$ cat src/rtl/half_adder.sv
`timescale 1ns/1ps
// half_adder: registered per-lane half adder (s=a^b, c=a&b), optional carry counter under HALF_ADDER_STATS_EN.
// Latency: 1 cycle from an accepted sample (in_valid=1 at the edge) to s/c/out_valid.
// Backpressure: none; one sample accepted every cycle, s/c hold their value on idle cycles.
module half_adder #(
  parameter int WIDTH = 1,
  parameter int CNT_W = 16
) (
  input  logic             clk,
  input  logic             rst,
  input  logic             in_valid,
  input  logic [WIDTH-1:0] a,
  input  logic [WIDTH-1:0] b,
`ifdef HALF_ADDER_STATS_EN
  input  logic             stats_clr,
  output logic [CNT_W-1:0] carry_cnt,
`endif
  output logic             out_valid,
  output logic [WIDTH-1:0] s,
  output logic [WIDTH-1:0] c
);

  // Reject out-of-range parameters at elaboration
  if (WIDTH < 1 || WIDTH > 64 || CNT_W < 8 || CNT_W > 32) begin : g_bad_params
    $error("half_adder: WIDTH must be 1..64 and CNT_W 8..32");
  end

  logic             out_valid_d, out_valid_q;
  logic [WIDTH-1:0] s_d, s_q;
  logic [WIDTH-1:0] c_d, c_q;

  // Load sum/carry only on accepted samples, so idle-cycle X on a/b never reaches s/c
  always_comb begin
    out_valid_d = in_valid;
    s_d         = s_q;
    c_d         = c_q;
    if (in_valid) begin
      s_d = a ^ b;
      c_d = a & b;
    end
  end

  // Output registers, cleared immediately by reset
  always_ff @(posedge clk or posedge rst) begin
    if (rst) begin
      out_valid_q <= 1'b0;
      s_q         <= '0;
      c_q         <= '0;
    end else begin
      out_valid_q <= out_valid_d;
      s_q         <= s_d;
      c_q         <= c_d;
    end
  end

  assign out_valid = out_valid_q;
  assign s         = s_q;
  assign c         = c_q;

`ifdef HALF_ADDER_STATS_EN
  localparam int PC_W = $clog2(WIDTH + 1);
  localparam logic [CNT_W:0] CNT_MAX = {1'b0, {CNT_W{1'b1}}};

  logic [PC_W-1:0]  carry_pop;
  logic [CNT_W:0]   cnt_sum;
  logic [CNT_W-1:0] cnt_d, cnt_q;

  // Number of lanes generating a carry in the incoming sample
  always_comb begin
    carry_pop = '0;
    for (int i = 0; i < WIDTH; i++) begin
      carry_pop = carry_pop + PC_W'(a[i] & b[i]);
    end
  end

  // Saturating accumulate; a clear beats a coincident sample and discards its carries
  always_comb begin
    cnt_sum = {1'b0, cnt_q} + (CNT_W + 1)'(carry_pop);
    cnt_d   = cnt_q;
    if (stats_clr) begin
      cnt_d = '0;
    end else if (in_valid) begin
      cnt_d = (cnt_sum > CNT_MAX) ? {CNT_W{1'b1}} : cnt_sum[CNT_W-1:0];
    end
  end

  // Counter register, cleared immediately by reset
  always_ff @(posedge clk or posedge rst) begin
    if (rst) begin
      cnt_q <= '0;
    end else begin
      cnt_q <= cnt_d;
    end
  end

  assign carry_cnt = cnt_q;
`endif

endmodule

$ cat config.mk
export PLATFORM = ihp-sg13g2
export DESIGN_NAME = half_adder
export DESIGN_NICKNAME = d
export VERILOG_FILES = /design/src/rtl/half_adder.sv
export SDC_FILE = /design/constraint.sdc
export NUM_CORES = 1
export LEC_CHECK = 0
export BUFFER_PORTS_ARGS = -buffer_cell sg13g2_buf_2
export CAP_MARGIN = 10
export CORE_AREA = 30 30 93 96
export DETAILED_ROUTE_END_ITERATION = 6
export DIE_AREA = 0 0 123 126
export GPL_ROUTABILITY_DRIVEN = 0
export SETUP_SLACK_MARGIN = 0.3
export SYNTH_ARGS = -nofsm -noshare
export SYNTH_HDL_FRONTEND = slang
export SYNTH_SLANG_ARGS = --single-unit
$ cat constraint.sdc
create_clock -name clk -period 0.8 [get_ports clk]
set_input_delay 0.08 -clock clk [delete_from_list [all_inputs] [get_ports clk]]
set_output_delay 0.08 -clock clk [all_outputs]
set_load 0.02 [all_outputs]
# Word-level counts from Yosys, hierarchy flattened
# Index checks and enable logic that the tools add are counted.
# classes
n_bitwise,2
# op_table
op,n
$and A1 B1 Y1,1
$xor A1 B1 Y1,1
# word_totals
regBits,3
input_bits,5
out_inout_bits,3
word_cells,5

# Longest topological paths before layout
# depth
word_depth,1
depth_mapped,2
depth_no_buf,2

# Least setup slack after synthesis
# No wires, ideal clock.
# synth_path
kind,flip-flop to flip-flop
from,"register, netlist name c"
to,"register c_q, in the netlist c"
setup_ns,0.126
t_arrival_ns,0.334
setup_slack_ns,0.340
path_stages_with_launch,3
n_path_buf,0
path_cell_list,dfrbpq_1 > inv_1 > o21ai_1
# synth_rtl
element,line_no,text
"end signal, assigned",48,c_q <= '0;
"end signal, assigned",52,c_q <= c_d;
"end, declared",30,"logic [WIDTH-1:0] c_d, c_q;"

# Final worst setup path
# layout_path
from,"register c_q, in the netlist c"
to,output port c
# layout_rtl
element,line_no,text
"end, declared",20,output logic [WIDTH-1:0] c
# No word-level cell between the ends.

==> summary.md <==
### Final layout
- **synthesis-to-finish area growth** 70.18%
- **Filler Cells Inserted** 306
- **Multi-input gate area** 48.99 um2
- **proportion of layout cells with a drive suffix above 1** 61.90%
- **register cell area after layout** 152.4 um2
- **commonest non-fill, non-tap cell in the layout** sg13g2_buf_2
- **top library cells by usage in the layout, fill and taps aside** 7 x sg13g2_buf_2, 3 x sg13g2_inv_1, 3 x sg13g2_dfrbpq_2, 3 x sg13g2_buf_8
- **antenna fix cells** 0
- **NumNets Final** 27

### STA
- **Post-Route Setup TNS** 0 ns
- **tightest slew margin relative to the limit** 96.58%
- **Tightest Pin Transition** 0.08573 ns
- **RSZ-0062 raised after global routing** true
- **fin crit share** 60.82%
- **time the worst path needs with I/O delays and setup** 0.4865 ns
- **pins over their fanout limit** 0
- **total count of max-transition violations in the final report** 0
- **final setup vio count** 0
- **number of hold violations in the final report** 0
- **final setup skew** 0 ns
- **Highest Clock Rate** 2.055 GHz

### Critical path
- **setup slack, reg-to-reg** 0.36 ns
- **kind of start point of the critical path** flip-flop
- **launch point of the worst reg-to-reg path** c
- **kind of end point of the critical path** output pin
- **crit-path cells** buf_8
- **worst setup path category** reg2out
- **arrival time of the worst setup path** 0.41 ns
- **total buffers and inverters traversed by the critical path** 1
- **destination of the worst register-to-register timing path** c
- **CP max-delay cell** sg13g2_dfrbpq_2
- **peak fanout along the critical path** 2
- **Largest stage delay, worst path** 0.20 ns
- **number of cells on the worst reg-to-reg path** 2
- **data required time of the worst path** 0.72 ns
- **gate family responsible for the most delay along the worst path** flip-flops

### Pwr
- **fraction of power consumed by the clock network** 30.9%
- **Combinational Power Share** 12.9%
- **Seq pwr share** 56.2%
- **Max VDD drop** 3616 uV
- **PwrDens** 1133 nW/um2
- **Pleak** 230.2 nW
- **switching power as a share of total power** 18.15%
- **Power, Total** 0.3988 mW
- **cell internal power dissipation** 0.3262 mW
- **total net switching power** 0.07236 mW

### Logic synthesis
- **Netlist cell types** 7
- **synthesized net count** 15
- **Post-Syn Area per Cell** 20.68 um2
- **register bit total from synthesis** 3
- **number of synthesis warnings** 1
- **post-synthesis instance area** 206.8 um2
- **Cells after Synth** 10
- **sequential-to-total area share from yosys stat** 71.05%

### Floorplanning
- **overall die width** 123 um
- **y dimension of the die** 126 um
- **cell row count** 17
- **area of the core region** 4010 um2
- **tapcell count** 0
- **Ports** 8
- **Initial Utilization** 5.158%
- **area of the die** 15500 um2

### Clock network
- **root buffer selected by CTS** sg13g2_buf_2
- **buffer levels on the longest clock path** 2
- **deepest level of the CTS H-tree** 1
- **clock latency on the worst-skew pair** 0.13 ns
- **clock sink count** 3
- **CTS tree** done
- **Setup Fix Bufs, Post-CTS** 0
- **hold-fix buffers at CTS** 0
- **number of CTS-inserted buffers** 3
- **clock-pin slew on the worst setup and hold paths** 0.03 ns

### Global routing
- **global-route wire length before repair** 856 um
- **All-Layer GR Usage** 0.7087%
- **number of antenna violations at the first check in global routing** 0
- **largest net degree at the start of global routing** 6
- **number of global-route vias before repair** 111
- **Congestion Overflow GR** 0

### Routing
- **starting DRC count in detailed routing** 1
- **antenna viol nets, final** 0
- **total vias in the final route** 102
- **average wire per cell in the routed design** 29.86 um
- **number of search-and-repair iterations in the first detailed-routing pass** 2
- **post-detailed-route DRC marker count** 0
- **detail-routed via count per cell** 4.857
- **total routed wirelength** 627 um

### Placement
- **Port Buf Inserts** 7

### Min path
- **hold path start** in_valid
- **Hold EP** out_valid
- **Hold/Removal Path Class** in2reg
- **cell depth of the worst min-delay path** 1

### Run status
- **run status** finished clean

### Flow run
- **max capacitance violation total** 0

## flip-flops by register name (all words and copies together), names as in the netlist
| register | cells |
|---|---|
| c | 1 |
| out_valid | 1 |
| s | 1 |
## cells by family (layout without fill, tap and decap cells)
kind of cell | count (synthesis) | after routing | synth area share (%)
buf+inv | 2 | 13 | 5.263
compound gates | 2 | 2 | 8.772
simple gates | 2 | 2 | 7.895
xor+xnor | 1 | 1 | 7.018
flops | 3 | 3 | 71.05
## power by group through the flow
stage | Sequential [mW] | Combinational [mW] | Clock (mW)
after global placement | 0.218 | 0.0358 | 0
after CTS | 0.223 | 0.0490 | 0.128
after detailed placement | 0.219 | 0.0361 | 0
after floorplan | 0.225 | 0.00791 | 0
final | 0.224 | 0.0514 | 0.123
after global routing | 0.225 | 0.0549 | 0.137
## layer usage
layer | GRT usage, % | wire, um | vias to the layer above
Metal1 | - | - | 55
Metal2 | 0.8366 | 137 | 47
Metal3 | 1.846 | 490 | 0
Metal4 | 0 | 0 | 0
Metal5 | 0 | 0 | -
## cell type report
type	count	area share [%]
clock buffer	3	7.732
clock inverter	1	1.546
inverter	2	3.093
multi-input combinational	5	13.92
sequential	3	43.30
timing repair buffer	7	30.41
## stage by stage
stage	worst slack [ns]	util [%]	std cells	hold slack, ns	area, um2
global placement	0.3798	6.742	17	0.1967	270.3
global route	0.2833	8.778	21	0.05094	352.0
CTS	0.3007	8.371	21	0.05326	335.7
finish	0.3135	8.778	21	0.05959	352.0
detailed placement	0.3724	6.742	17	0.1974	270.3
floorplan	0.3396	-	10	0.1122	206.8
## repair_timing
item                       in CTS  in global routing
pin swaps                       0                  0
cloned                          0                  0
setup endpoints to repair       2                  3
gates resized for setup         4                  2
## cell usage after synthesis, drive strengths merged
| cell | count | area, um2 |
|---|---|---|
| nand3 | 1 | 9.072 |
| nor2 | 1 | 7.258 |
| inv | 2 | 10.89 |
| o21ai | 1 | 9.072 |
| dfrbpq | 3 | 147.0 |
| xnor2 | 1 | 14.52 |
| a21oi | 1 | 9.072 |
## how the worst max path moves through the flow
stage | start | end | slack (ns) | depth (start not counted)
global placement | a | s | 0.38 | 3
CTS | c | c | 0.30 | 1
finish | c | c | 0.31 | 1
floorplan | c | c | 0.34 | 2
global route | c | c | 0.28 | 1
detailed placement | b | s | 0.37 | 3
Note: power is estimated with default switching activity, not from simulation.
